## src/rtl/mips_cpu_pkg.sv

```systemverilog
`timescale 1ns/1ps
`default_nettype none
// ============================================================================
// Module      : mips_cpu_pkg
// Description : Shared types for the five-stage MIPS pipeline.
// Revision    : 1.0  initial release
// ============================================================================
package mips_cpu_pkg;

    typedef logic [31:0] word_t;
    typedef logic [63:0] double_word_t;

    typedef enum logic [4:0] {
        REG_ZERO, REG_AT, REG_V0, REG_V1, REG_A0, REG_A1, REG_A2, REG_A3,
        REG_T0,   REG_T1, REG_T2, REG_T3, REG_T4, REG_T5, REG_T6, REG_T7,
        REG_S0,   REG_S1, REG_S2, REG_S3, REG_S4, REG_S5, REG_S6, REG_S7,
        REG_T8,   REG_T9, REG_K0, REG_K1, REG_GP, REG_SP, REG_FP, REG_RA
    } reg_enum;

    typedef enum logic [3:0] {
        MEM_NONE = 4'd0,
        MEM_LB   = 4'd1,
        MEM_LBU  = 4'd2,
        MEM_LH   = 4'd3,
        MEM_LHU  = 4'd4,
        MEM_LW   = 4'd5,
        MEM_SB   = 4'd6,
        MEM_SH   = 4'd7,
        MEM_SW   = 4'd8
    } mem_op_enum;

    typedef enum logic [0:0] {
        MEM_IDLE = 1'b0,
        MEM_WAIT = 1'b1
    } mem_state_enum;

    function automatic logic is_load_op(input mem_op_enum op);
        return (op == MEM_LB) || (op == MEM_LBU) || (op == MEM_LH) ||
               (op == MEM_LHU) || (op == MEM_LW);
    endfunction

    function automatic logic is_store_op(input mem_op_enum op);
        return (op == MEM_SB) || (op == MEM_SH) || (op == MEM_SW);
    endfunction

endpackage
`default_nettype wire

```

## src/rtl/mem_align.sv

```systemverilog
`timescale 1ns/1ps
`default_nettype none
// ============================================================================
// Module      : mem_align
// Description : Byte enables, store-data lane replication, alignment check
//               and load sign selection for one memory op.
// Revision    : 1.0  initial release
// ============================================================================
module mem_align
    import mips_cpu_pkg::*;
(
    input  mips_cpu_pkg::mem_op_enum op,
    input  logic [1:0]               offset,
    input  logic [31:0]              wdata,
    output logic [3:0]               be,
    output logic [31:0]              wdata_aligned,
    output logic                     misaligned,
    output logic                     loadsign
);

    // Decode lanes per access size; stores replicate so the memory picks lanes by be
    always_comb begin
        be            = 4'b0000;
        wdata_aligned = wdata;
        misaligned    = 1'b0;
        loadsign      = 1'b0;
        case (op)
            MEM_LB, MEM_LBU, MEM_SB: begin
                be            = 4'b0001 << offset;
                wdata_aligned = {4{wdata[7:0]}};
                loadsign      = (op == MEM_LB);
            end
            MEM_LH, MEM_LHU, MEM_SH: begin
                be            = offset[1] ? 4'b1100 : 4'b0011;
                wdata_aligned = {2{wdata[15:0]}};
                misaligned    = offset[0];
                loadsign      = (op == MEM_LH);
            end
            MEM_LW, MEM_SW: begin
                be         = 4'b1111;
                misaligned = (offset != 2'b00);
            end
            default: ;
        endcase
    end

endmodule
`default_nettype wire

```

## src/rtl/mem_stage.sv

```systemverilog
`timescale 1ns/1ps
`default_nettype none
// ============================================================================
// Module      : mem_stage
// Description : MIPS MEM stage: data-memory request/ack handshake with
//               pipeline stall, load-data capture and MEM/WB passthrough.
// Revision    : 1.0  initial release
// ============================================================================
module mem_stage
    import mips_cpu_pkg::*;
(
    input  logic                       cpu_clk_50M,
    input  logic                       cpu_rst_n,
    input  mips_cpu_pkg::mem_op_enum   mem_i_memop,
    input  mips_cpu_pkg::word_t        mem_i_alures,
    input  mips_cpu_pkg::word_t        mem_i_wdata,
    input  logic                       mem_i_rfwe,
    input  logic                       mem_i_hilowe,
    input  logic                       mem_i_dm2rf,
    input  mips_cpu_pkg::reg_enum      mem_i_rfwa,
    input  mips_cpu_pkg::double_word_t mem_i_mulres,
    output logic                       dm_req,
    output logic                       dm_we,
    output mips_cpu_pkg::word_t        dm_addr,
    output logic [3:0]                 dm_be,
    output mips_cpu_pkg::word_t        dm_wdata,
    input  logic                       dm_ack,
    input  mips_cpu_pkg::word_t        dm_rdata,
    output logic                       mem_stall_req,
    output logic                       mem_o_rfwe,
    output logic                       mem_o_hilowe,
    output logic                       mem_o_dm2rf,
    output mips_cpu_pkg::reg_enum      mem_o_rfwa,
    output mips_cpu_pkg::double_word_t mem_o_mulres,
    output mips_cpu_pkg::word_t        mem_o_alures,
    output logic [3:0]                 mem_o_bytesel,
    output logic                       mem_o_loadsign,
    output mips_cpu_pkg::word_t        mem_o_dmdout,
    output logic                       mem_o_adel,
    output logic                       mem_o_ades
);

    mem_state_enum state;
    mem_state_enum state_next;
    word_t         rdata_q;

    logic [3:0]    align_be;
    word_t         align_wdata;
    logic          misaligned;
    logic          loadsign;
    logic          is_load;
    logic          is_store;
    logic          valid_op;
    logic          completes;

    mem_align u_align (
        .op            (mem_i_memop),
        .offset        (mem_i_alures[1:0]),
        .wdata         (mem_i_wdata),
        .be            (align_be),
        .wdata_aligned (align_wdata),
        .misaligned    (misaligned),
        .loadsign      (loadsign)
    );

    // Request decode; reset gates everything so an asserted reset drops the request at once
    always_comb begin
        is_load       = is_load_op(mem_i_memop);
        is_store      = is_store_op(mem_i_memop);
        valid_op      = cpu_rst_n && (is_load || is_store) && !misaligned;
        dm_req        = valid_op;
        dm_we         = valid_op && is_store;
        dm_addr       = {mem_i_alures[31:2], 2'b00};
        dm_be         = valid_op ? align_be : 4'b0000;
        dm_wdata      = align_wdata;
        completes     = valid_op && dm_ack;
        mem_stall_req = valid_op && !dm_ack;
    end

    // Next-state: wait until the outstanding request is acknowledged
    always_comb begin
        state_next = state;
        case (state)
            MEM_IDLE: if (dm_req && !dm_ack) state_next = MEM_WAIT;
            MEM_WAIT: if (dm_ack || !dm_req) state_next = MEM_IDLE;
            default:  state_next = MEM_IDLE;
        endcase
    end

    // Handshake state and load-data capture on completion
    always_ff @(posedge cpu_clk_50M or negedge cpu_rst_n) begin
        if (!cpu_rst_n) begin
            state   <= MEM_IDLE;
            rdata_q <= '0;
        end else begin
            state <= state_next;
            if (completes && is_load) begin
                rdata_q <= dm_rdata;
            end
        end
    end

    // MEM/WB passthrough; controls become a bubble while stalled or in reset
    always_comb begin
        mem_o_rfwe     = cpu_rst_n && mem_i_rfwe && !misaligned && !mem_stall_req;
        mem_o_hilowe   = cpu_rst_n && mem_i_hilowe && !mem_stall_req;
        mem_o_dm2rf    = cpu_rst_n && mem_i_dm2rf && !mem_stall_req;
        mem_o_rfwa     = cpu_rst_n ? mem_i_rfwa : REG_ZERO;
        mem_o_mulres   = cpu_rst_n ? mem_i_mulres : '0;
        mem_o_alures   = cpu_rst_n ? mem_i_alures : '0;
        mem_o_bytesel  = is_load ? dm_be : 4'b0000;
        mem_o_loadsign = cpu_rst_n && loadsign && is_load;
        mem_o_dmdout   = rdata_q;
        mem_o_adel     = cpu_rst_n && is_load && misaligned;
        mem_o_ades     = cpu_rst_n && is_store && misaligned;
    end

endmodule
`default_nettype wire

```

## config.mk

```make
export PLATFORM = asap7
export DESIGN_NAME = mem_stage
export DESIGN_NICKNAME = d
export VERILOG_FILES = /design/src/rtl/mips_cpu_pkg.sv /design/src/rtl/mem_align.sv /design/src/rtl/mem_stage.sv
export SDC_FILE = /design/constraint.sdc
export NUM_CORES = 1
export LEC_CHECK = 0
export ABC_AREA = 1
export BUFFER_PORTS_ARGS = -buffer_cell BUFx3_ASAP7_75t_R
export CORE_AREA = 1 1 12.5 12.7
export CORNER = TC
export DETAILED_ROUTE_END_ITERATION = 8
export DIE_AREA = 0 0 13.5 13.7
export HOLD_SLACK_MARGIN = 8.0
export PLACE_DENSITY = 0.83
export SLEW_MARGIN = 10
export SYNTH_ARGS = -nofsm -noshare
export SYNTH_HDL_FRONTEND = slang
export SYNTH_SLANG_ARGS = --single-unit
```

## constraint.sdc

```tcl
# times in ps, capacitances in fF
create_clock -name cpu_clk_50M -period 600 [get_ports cpu_clk_50M]
set_input_delay 150 -clock cpu_clk_50M [delete_from_list [all_inputs] [get_ports cpu_clk_50M]]
set_output_delay 150 -clock cpu_clk_50M [all_outputs]
set_load 2 [all_outputs]
```

==> results.py, run 1 <==
metrics = {
    "place": {
        "dp.cells": 916,
        "hpwlAfterDp_um": 1630,
        "gp_congestion": 0.629,
        "place.port_buffers": 386,
        "pre_cts_slack_ps": 53.2,
    },
    "critical_path": {
        "r2r_end": "mem_o_dmdout[21]",
        "crit_arrival_ps": 404,
        "crit_path_end_kind": "primary output",
        "critPathRequiredTime_ps": 450,
        "worst-setup-path-type": "primary input to primary output",
        "reg2reg_from": "mem_o_dmdout[21]",
        "reg2reg_slack_ps": 475,
        "r2r_cells": 3,
        "start_kind": "primary input",
        "path_max_fanout": 33,
    },
    "timing": {
        "finalSetupTns_ps": 0,
        "post-route-min-period_ps": 554,
        "fin_ws_ps": 46.2,
        "period_share": 0.923,
        "skew_ps": 0,
        "hold_violations": 0,
        "maxSlewViolCount": 0,
        "setup_viol": 0,
        "relSlewSlack": 0.353,
        "rsz0062_at_grt": "no",
        "fin_hold_ws_ps": 69.2,
        "tightestPinTransition_ps": 207,
        "fmax_ghz": 1.81,
    },
    "power": {
        "power_frac_seq": 0.267,
        "power_switching_uw": 143,
        "ir_worst_vdd_uv": 2390,
        "p_int_uw": 235,
        "power_uw": 378,
        "p_leak_uw": 0.0769,
        "p_clk_frac": 0.121,
        "powerDensity_mw_per_mm2": 4450,
        "swShare": 0.379,
        "comb_power_share": 0.612,
    },
    "detailed_routing": {
        "ant_nets": 0,
        "dr.pass1.iters": 3,
        "wirelength_um": 1860,
        "drtIter0Drc": 108,
        "viasPerCell": 5.70,
        "drc": 0,
        "vias": 5272,
        "wire_per_inst_um": 2.01,
    },
    "logic_synthesis": {
        "synth_cells": 477,
        "syn_area_um2": 51.0,
        "synth_flop_cell": "DFFASRHQNx1",
        "seq_area_frac_synth": 0.238,
        "yosys.cell_types.count": 25,
        "synth.largest_area_cell": "DFFASRHQNx1",
        "yosysTopAreaCellShare": 0.238,
        "synth_adder_area_share": 0,
        "synth_common_cells": "AND2x2 (103), NOR2x1 (85), INVx1 (65)",
        "synthXorXnorAreaFrac": 0,
        "yosysWarnings": 1,
        "synth-simple-area-share": 0.411,
        "ys_ff_latch": 32,
        "synth-compound-area-share": 0.179,
        "synth_area_leaders": "DFFASRHQNx1 (24%), AND2x2 (18%), NOR2x1 (15%)",
        "synthArstFlopShare": 1.00,
        "yosysMostFrequentCell": "AND2x2",
        "avgSynthCellArea_um2": 0.107,
        "synth_comb_area_leader": "simple AND/OR/NAND/NOR gates",
    },
    "clock_tree": {
        "ctsResizeCount": 0,
        "tritoncts": "done",
        "insertion_delay_ps": 53,
        "cts-hold-fix-buffers": 0,
        "clock_path_buffers": 2,
        "htreeDepth": 2,
        "post-cts-setup-buffer-count": 0,
        "cts.sinks": 32,
        "numCtsBuffers": 5,
        "cts_root_buf": "BUFx4",
        "cts.clk_slew.worst_paths_ps": 22,
    },
    "job": {
        "maxCapViolCount": 0,
    },
    "floorplan": {
        "die-area_um2": 185,
        "initial_core_util": 0.384,
        "die_width_um": 13.5,
        "die_h_um": 13.7,
        "io_pins": 389,
        "coreArea_um2": 133,
        "rows": 43,
    },
    "grt": {
        "grt_max_degree": 140,
        "overflow": 0,
        "grt_pass1_wl_um": 2770,
        "track_usage": 0.119,
        "grt_pass1_vias": 5290,
    },
    "finish": {
        "area_growth_pct": 66.6,
        "antenna_cells": 0,
        "nets": 1013,
        "stdcell_count": 925,
        "drive_gt1_frac": 0.625,
        "largest_reg_flops": 32,
    },
    "run_status": {
        "status": "finished clean",
    },
    "worst_hold_path": {
        "hold_depth": 3,
        "hold_class": "flop to flop",
        "hold_start": "mem_o_dmdout[20]",
        "min_delay_worst_endpoint": "mem_o_dmdout[20]",
    },
}
-- cells in the final DEF, fill, tap and decap left out, types with 2 or more instances in the layout --
cell type	count
AND2x2	103
AND3x1	9
AO21x1	10
AOI21x1	37
BUFx3	391
BUFx4	5
DFFASRHQNx1	32
INVx1	65
INVx4	2
NAND2x1	11
NAND3x1	3
NOR2x1	85
NOR2x2	5
NOR3x1	7
OA22x2	8
OAI21x1	22
TIEHIx1	32
TIELOx1	2
-- critical path, cell delays in order --
cell,delay (ps)
BUFx3,23
INVx4,16
NOR2x1,14
NAND2x1,15
AOI21x1,18
NOR2x1,19
AOI21x1,25
BUFx3,63
BUFx3,41
-- layout make-up --
class | instances | area [um^2]
Fill cell | 734 | 48.0
Clock inverter | 1 | 0.0729
Inverter | 68 | 3.08
Sequential cell | 32 | 12.1
Tap cell | 86 | 2.51
Multi-Input combinational cell | 304 | 30.1
Tie cell | 34 | 1.49
Timing Repair Buffer | 393 | 34.8
Clock buffer | 7 | 0.787
-- cells by family (layout without fill, tap and decap cells) --
kind of cell	count (synthesis)	count (layout)
other cells	2	34
buf+inv	139	469
simple gates	225	225
compound gates	79	79
flops	32	32
-- worst max-delay path by stage --
stage	startpoint	to	slack, ps	cells past startpoint
after detailed placement	mem_i_memop[3]	dm_req	53	9
final	mem_i_memop[3]	dm_req	46	9
after global routing	mem_i_memop[3]	dm_req	33	9
after CTS	mem_i_memop[3]	dm_req	53	9
after global placement	mem_i_memop[3]	dm_req	56	9
after floorplan	mem_i_memop[0]	mem_o_dm2rf	93	10
-- power by group through the flow --
stage	combinational, uW	sequential [uW]	clock, uW
2_1_floorplan	130	102	0
6_report	231	101	45.9
3_5_place_dp	232	103	0
4_1_cts	232	101	46.3
3_3_place_gp	231	102	0
5_1_grt	242	102	48.6
-- layer usage --
metal	routed length (um)	GRT usage	up-vias
M7	0	0	-
M6	0	0	0
M5	189	0.0741	2
M4	414	0.126	180
M3	669	0.181	531
M2	587	0.221	2475
M1	-	-	2084
-- stage by stage --
step	cell area, um^2	util
after floorplan	52.4	-
after global placement	83.7	0.629
after detailed placement	83.7	0.629
after CTS	84.5	0.636
after global routing	85.0	0.639
final	85.0	0.639
(Power assumes the default switching activity.)
==> inputs of run 2 (changes only) <==
--- a/config.mk
+++ b/config.mk
@@ -7,12 +7,14 @@
 export LEC_CHECK = 0
 export ABC_AREA = 1
 export BUFFER_PORTS_ARGS = -buffer_cell BUFx3_ASAP7_75t_R
-export CORE_AREA = 1 1 12.5 12.7
+export CELL_PAD_IN_SITES_DETAIL_PLACEMENT = 1
+export CELL_PAD_IN_SITES_GLOBAL_PLACEMENT = 2
+export CORE_MARGIN = 1
+export CORE_UTILIZATION = 21
 export CORNER = TC
 export DETAILED_ROUTE_END_ITERATION = 8
-export DIE_AREA = 0 0 13.5 13.7
 export HOLD_SLACK_MARGIN = 8.0
-export PLACE_DENSITY = 0.83
+export PLACE_DENSITY_LB_ADDON = 0.1
 export SLEW_MARGIN = 10
 export SYNTH_ARGS = -nofsm -noshare
 export SYNTH_HDL_FRONTEND = slang
==> run 2 against run 1 <==
Combinational power about the same. First-iteration DRC count decreased by 49%. Power increased by 3.2%. Maximum frequency increased by 1.5%. Clock skew unchanged. Critical path type unchanged.
==> results.py, run 2 (synthesis results as in run 1) <==
metrics = {
    "power": {
        "p_clk_frac": 0.146,
        "p_leak_uw": 0.0766,
        "power_frac_seq": 0.258,
        "p_int_uw": 244,
        "ir_worst_vdd_uv": 1700,
        "comb_power_share": 0.596,
        "power_uw": 390,
        "powerDensity_mw_per_mm2": 4560,
        "swShare": 0.374,
        "power_switching_uw": 146,
    },
    "timing": {
        "post-route-min-period_ps": 546,
        "period_share": 0.909,
        "finalSetupTns_ps": 0,
        "relSlewSlack": 0.371,
        "skew_ps": 0,
        "hold_violations": 0,
        "fmax_ghz": 1.83,
        "tightestPinTransition_ps": 201,
        "setup_viol": 0,
        "maxSlewViolCount": 0,
        "rsz0062_at_grt": "no",
    },
    "clock_tree": {
        "numCtsBuffers": 5,
        "htreeDepth": 2,
        "insertion_delay_ps": 54,
        "cts.clk_slew.worst_paths_ps": 21,
        "post-cts-setup-buffer-count": 0,
        "clock_path_buffers": 2,
        "ctsResizeCount": 0,
        "cts_root_buf": "BUFx4",
        "cts-hold-fix-buffers": 0,
        "tritoncts": "done",
        "cts.sinks": 32,
    },
    "run_status": {
        "status": "finished clean",
    },
    "critical_path": {
        "start_kind": "primary input",
        "cp-startpoint": "mem_i_memop[2]",
        "worst-setup-path-type": "primary input to primary output",
        "path_max_fanout": 16,
        "crit_path_end_kind": "primary output",
        "reg2reg_from": "mem_o_dmdout[17]",
        "critPathRequiredTime_ps": 450,
        "crit_arrival_ps": 396,
    },
    "finish": {
        "antenna_cells": 0,
        "n_fill_cell": 1626,
        "drive_gt1_frac": 0.625,
        "area_growth_pct": 67.8,
        "mostFrequentLayoutCells": "BUFx3 (393), AND2x2 (103), NOR2x1 (85)",
        "layout_commonest_cell": "BUFx3",
        "largest_reg_flops": 32,
        "nets": 1013,
        "stdcell_area_um2": 85.6,
        "stdcell_count": 953,
    },
    "grt": {
        "grt_pass1_vias": 5799,
        "track_usage": 0.0865,
        "grt_max_degree": 66,
        "overflow": 0,
        "grt_pass1_wl_um": 3280,
    },
    "floorplan": {
        "io_pins": 389,
        "die_h_um": 17.6,
        "coreArea_um2": 239,
        "rows": 57,
        "die-area_um2": 309,
        "die_width_um": 17.6,
        "initial_core_util": 0.213,
    },
    "detailed_routing": {
        "wire_per_inst_um": 2.36,
        "wirelength_um": 2250,
        "drtIter0Drc": 55,
        "vias": 5278,
        "ant_nets": 0,
        "dr.pass1.iters": 4,
        "drc": 0,
        "viasPerCell": 5.54,
    },
    "job": {
        "maxCapViolCount": 0,
    },
    "worst_hold_path": {
        "hold_class": "flop to flop",
        "hold_start": "mem_o_dmdout[30]",
    },
    "place": {
        "dpl-instance-area_um2": 84.5,
        "dp.cells": 945,
        "place.port_buffers": 386,
        "hpwlAfterDp_um": 1980,
        "gp_congestion": 0.610,
    },
}
run 2: cell count changes in the layout (fill, tap and decap cells not counted):
| cell | change |
|---|---|
| BUFx6f | -1 |
| BUFx24 | -1 |
| INVx3 | -1 |
| BUFx2 | -1 |
| BUFx3 | +2 |
| BUFx10 | +1 |
| BUFx8 | +1 |
run 2: final timing paths:
kind	end	slack [ps]	depth (start not counted)
max	dm_wdata[28]	54	9
max in group asynchronous	mem_o_dmdout[25]	380	2
min in group asynchronous	mem_o_dmdout[8]	172	2
min reg2reg	mem_o_dmdout[30]	69	3
max reg2reg	mem_o_dmdout[17]	477	3
min	mem_o_dmdout[30]	69	3
run 2: critical path, cell delays in order:
cell	delay (ps)
BUFx3	24
NOR2x2	18
INVx1	13
NOR2x1	21
OAI21x1	46
BUFx3	45
OA22x2	36
OAI21x1	13
BUFx3	24
run 2: power by group through the flow:
stage	Combinational [uW]	Clock, uW	Sequential, uW
2_1_floorplan	130	0	102
3_3_place_gp	235	0	103
3_5_place_dp	236	0	103
4_1_cts	237	58.5	101
5_1_grt	245	60.5	102
6_report	232	57.0	101
run 2: area by class of cell:
class | count | area (um^2) | area share
multi-input combinational | 304 | 30.1 | 0.352
timing repair buffer | 393 | 34.4 | 0.402
inverter | 68 | 3.08 | 0.0359
tie | 34 | 1.49 | 0.0174
clock buffer | 8 | 1.09 | 0.0128
sequential | 32 | 12.1 | 0.142
tap | 114 | 3.32 | 0.0388
run 2: routing by layer:
metal	track usage	share of wire	wire length [um]	vias to the layer above
M7	0	0	0	-
M6	0	0	0	0
M2	0.146	0.30	669	2496
M1	-	-	-	2084
M3	0.137	0.37	826	478
M4	0.0890	0.20	447	220
M5	0.0664	0.13	303	0
run 2: through the flow:
stage                     hold WS (ps)  utilization  setup slack, ps
final                             69.4        0.358             54.3
after floorplan                   76.9            -             93.3
after CTS                         70.6        0.358             52.9
after global routing              72.9        0.358             40.0
after detailed placement          70.8        0.353             53.9
after global placement            69.9        0.353             57.8
==> inputs of run 3 (changes only) <==
--- a/config.mk
+++ b/config.mk
@@ -6,13 +6,13 @@
 export NUM_CORES = 1
 export LEC_CHECK = 0
 export ABC_AREA = 1
-export BUFFER_PORTS_ARGS = -buffer_cell BUFx3_ASAP7_75t_R
 export CELL_PAD_IN_SITES_DETAIL_PLACEMENT = 1
 export CELL_PAD_IN_SITES_GLOBAL_PLACEMENT = 2
 export CORE_MARGIN = 1
-export CORE_UTILIZATION = 21
+export CORE_UTILIZATION = 34
 export CORNER = TC
 export DETAILED_ROUTE_END_ITERATION = 8
+export DONT_BUFFER_PORTS = 1
 export HOLD_SLACK_MARGIN = 8.0
 export PLACE_DENSITY_LB_ADDON = 0.1
 export SLEW_MARGIN = 10
==> run 3 against run 2 <==
Critical path depth shrank 4. First-iteration DRC count grew 44%. Power is 29% lower. Worst setup slack gained 5.4 ps. Sequential power about the same. Routed wire length decreased by 28%. Sequential share of layout area is 9.8 points higher. Global-route usage grew 0.44 points. Largest cell class is now multi-input combinational cells. Highest routed layer unchanged.
==> results.py, run 3 (synthesis results as in run 1) <==
metrics = {
    "floorplan": {
        "die_width_um": 14.2,
        "io_pins": 389,
        "rows": 45,
        "die-area_um2": 203,
        "initial_core_util": 0.344,
        "coreArea_um2": 148,
        "die_h_um": 14.2,
    },
    "power": {
        "swShare": 0.420,
        "p_int_uw": 159,
        "power_uw": 275,
        "p_clk_frac": 0.162,
        "power_switching_uw": 116,
        "p_leak_uw": 0.0328,
        "power_frac_seq": 0.366,
        "ir_worst_vdd_uv": 1030,
        "powerDensity_mw_per_mm2": 5430,
        "comb_power_share": 0.472,
    },
    "place": {
        "dpl-instance-area_um2": 49.9,
        "pre_cts_slack_ps": 104,
        "place.port_buffers": 0,
        "hpwlAfterDp_um": 1360,
        "gp_congestion": 0.617,
    },
    "timing": {
        "post-route-min-period_ps": 540,
        "maxSlewViolCount": 0,
        "finalSetupTns_ps": 0,
        "fmax_ghz": 1.85,
        "rsz0062_at_grt": "no",
        "tightestPinTransition_ps": 207,
        "skew_ps": 0,
        "setup_viol": 0,
        "fin_ws_ps": 59.7,
        "hold_violations": 0,
        "period_share": 0.901,
        "relSlewSlack": 0.353,
    },
    "finish": {
        "nets": 625,
        "mostFrequentLayoutCells": "AND2x2 (103), NOR2x1 (85), INVx1 (65)",
        "largest_reg_flops": 32,
        "stdcell_area_um2": 50.7,
        "postLayoutCoreUtil": 0.342,
        "layout_commonest_cell": "AND2x2",
        "drive_gt1_frac": 0.300,
        "area_growth_pct": -0.686,
        "antenna_cells": 0,
    },
    "clock_tree": {
        "clock_path_buffers": 2,
        "tritoncts": "done",
        "ctsResizeCount": 0,
        "insertion_delay_ps": 54,
        "cts.sinks": 32,
        "cts.clk_slew.worst_paths_ps": 20,
        "post-cts-setup-buffer-count": 0,
        "numCtsBuffers": 5,
        "cts-hold-fix-buffers": 0,
        "htreeDepth": 2,
        "cts_root_buf": "BUFx4",
    },
    "critical_path": {
        "crit_path_end_kind": "primary output",
        "worst-setup-path-type": "primary input to primary output",
        "path_max_fanout": 140,
        "path_cells": "INVx1, AOI21x1, NOR2x1, AOI21x1, BUFx3",
        "start_kind": "primary input",
        "critPathSlowestCell": "BUFx3",
        "path_buf_inv": 2,
        "crit_arrival_ps": 390,
        "max_stage_delay_ps": 68,
        "critPathTopFamily": "buffers and inverters",
        "critPathRequiredTime_ps": 450,
        "cp_common_cell": "AOI21x1",
        "reg2reg_slack_ps": 468,
    },
    "detailed_routing": {
        "ant_nets": 0,
        "wire_per_inst_um": 3.01,
        "drtIter0Drc": 79,
        "dr.pass1.iters": 2,
        "viasPerCell": 7.03,
        "vias": 3797,
        "wirelength_um": 1620,
        "drc": 0,
    },
    "grt": {
        "grt_pass1_vias": 3899,
        "overflow": 0,
        "track_usage": 0.0910,
        "grt_pass1_wl_um": 2250,
        "grt_max_degree": 141,
    },
    "run_status": {
        "status": "finished clean",
    },
    "worst_hold_path": {
        "hold_class": "primary input to async pin",
    },
    "job": {
        "maxCapViolCount": 0,
    },
}
[run 3: cell types whose count changed in the layout (fill, tap and decap cells not counted), sizes merged]
cell / before / now
BUF: 401 / 12
[run 3: power by group through the flow]
| stage | clock [uW] | combinational (uW) | sequential [uW] |
|---|---|---|---|
| 4_1_cts | 45.8 | 132 | 101 |
| 5_1_grt | 48.3 | 138 | 102 |
| 2_1_floorplan | 0 | 130 | 102 |
| 3_5_place_dp | 0 | 132 | 103 |
| 6_report | 44.5 | 130 | 101 |
| 3_3_place_gp | 0 | 131 | 102 |
[run 3: path summary, 6_finish.rpt]
kind,end,startpoint,cells past startpoint
setup / recovery,dm_req,cpu_rst_n,5
hold / removal,mem_o_dmdout[27],cpu_rst_n,0
setup reg to reg,mem_o_dmdout[8],mem_o_dmdout[8],3
hold reg to reg,mem_o_dmdout[30],mem_o_dmdout[30],3
max in group asynchronous,mem_o_dmdout[3],cpu_rst_n,0
min in group cpu_clk_50M,mem_o_dmdout[30],mem_o_dmdout[30],3
[run 3: final cells by class]
| cell class | instances | area [um^2] |
|---|---|---|
| multi-input combinational | 304 | 30.1 |
| fill | 932 | 97.6 |
| timing repair buffer | 5 | 0.437 |
| sequential | 32 | 12.1 |
| tap | 90 | 2.62 |
| clock buffer | 7 | 0.787 |
| inverter | 68 | 3.08 |
| tie | 34 | 1.49 |
[run 3: layer usage]
metal	wire, um	vias to the layer above	track usage
M2	478	1789	0.161
M6	0	0	0
M4	352	225	0.0929
M7	0	-	0
M5	178	0	0.0504
M3	615	476	0.152
M1	-	1307	-
[run 3: through the flow]
| step | hold WS [ps] | instances |
|---|---|---|
| final | 69.8 | 540 |
| after detailed placement | 80.2 | 533 |
| after CTS | 68.6 | 540 |
| after floorplan | 76.9 | 509 |
| after global placement | 79.4 | 533 |
| after global routing | 65.9 | 540 |
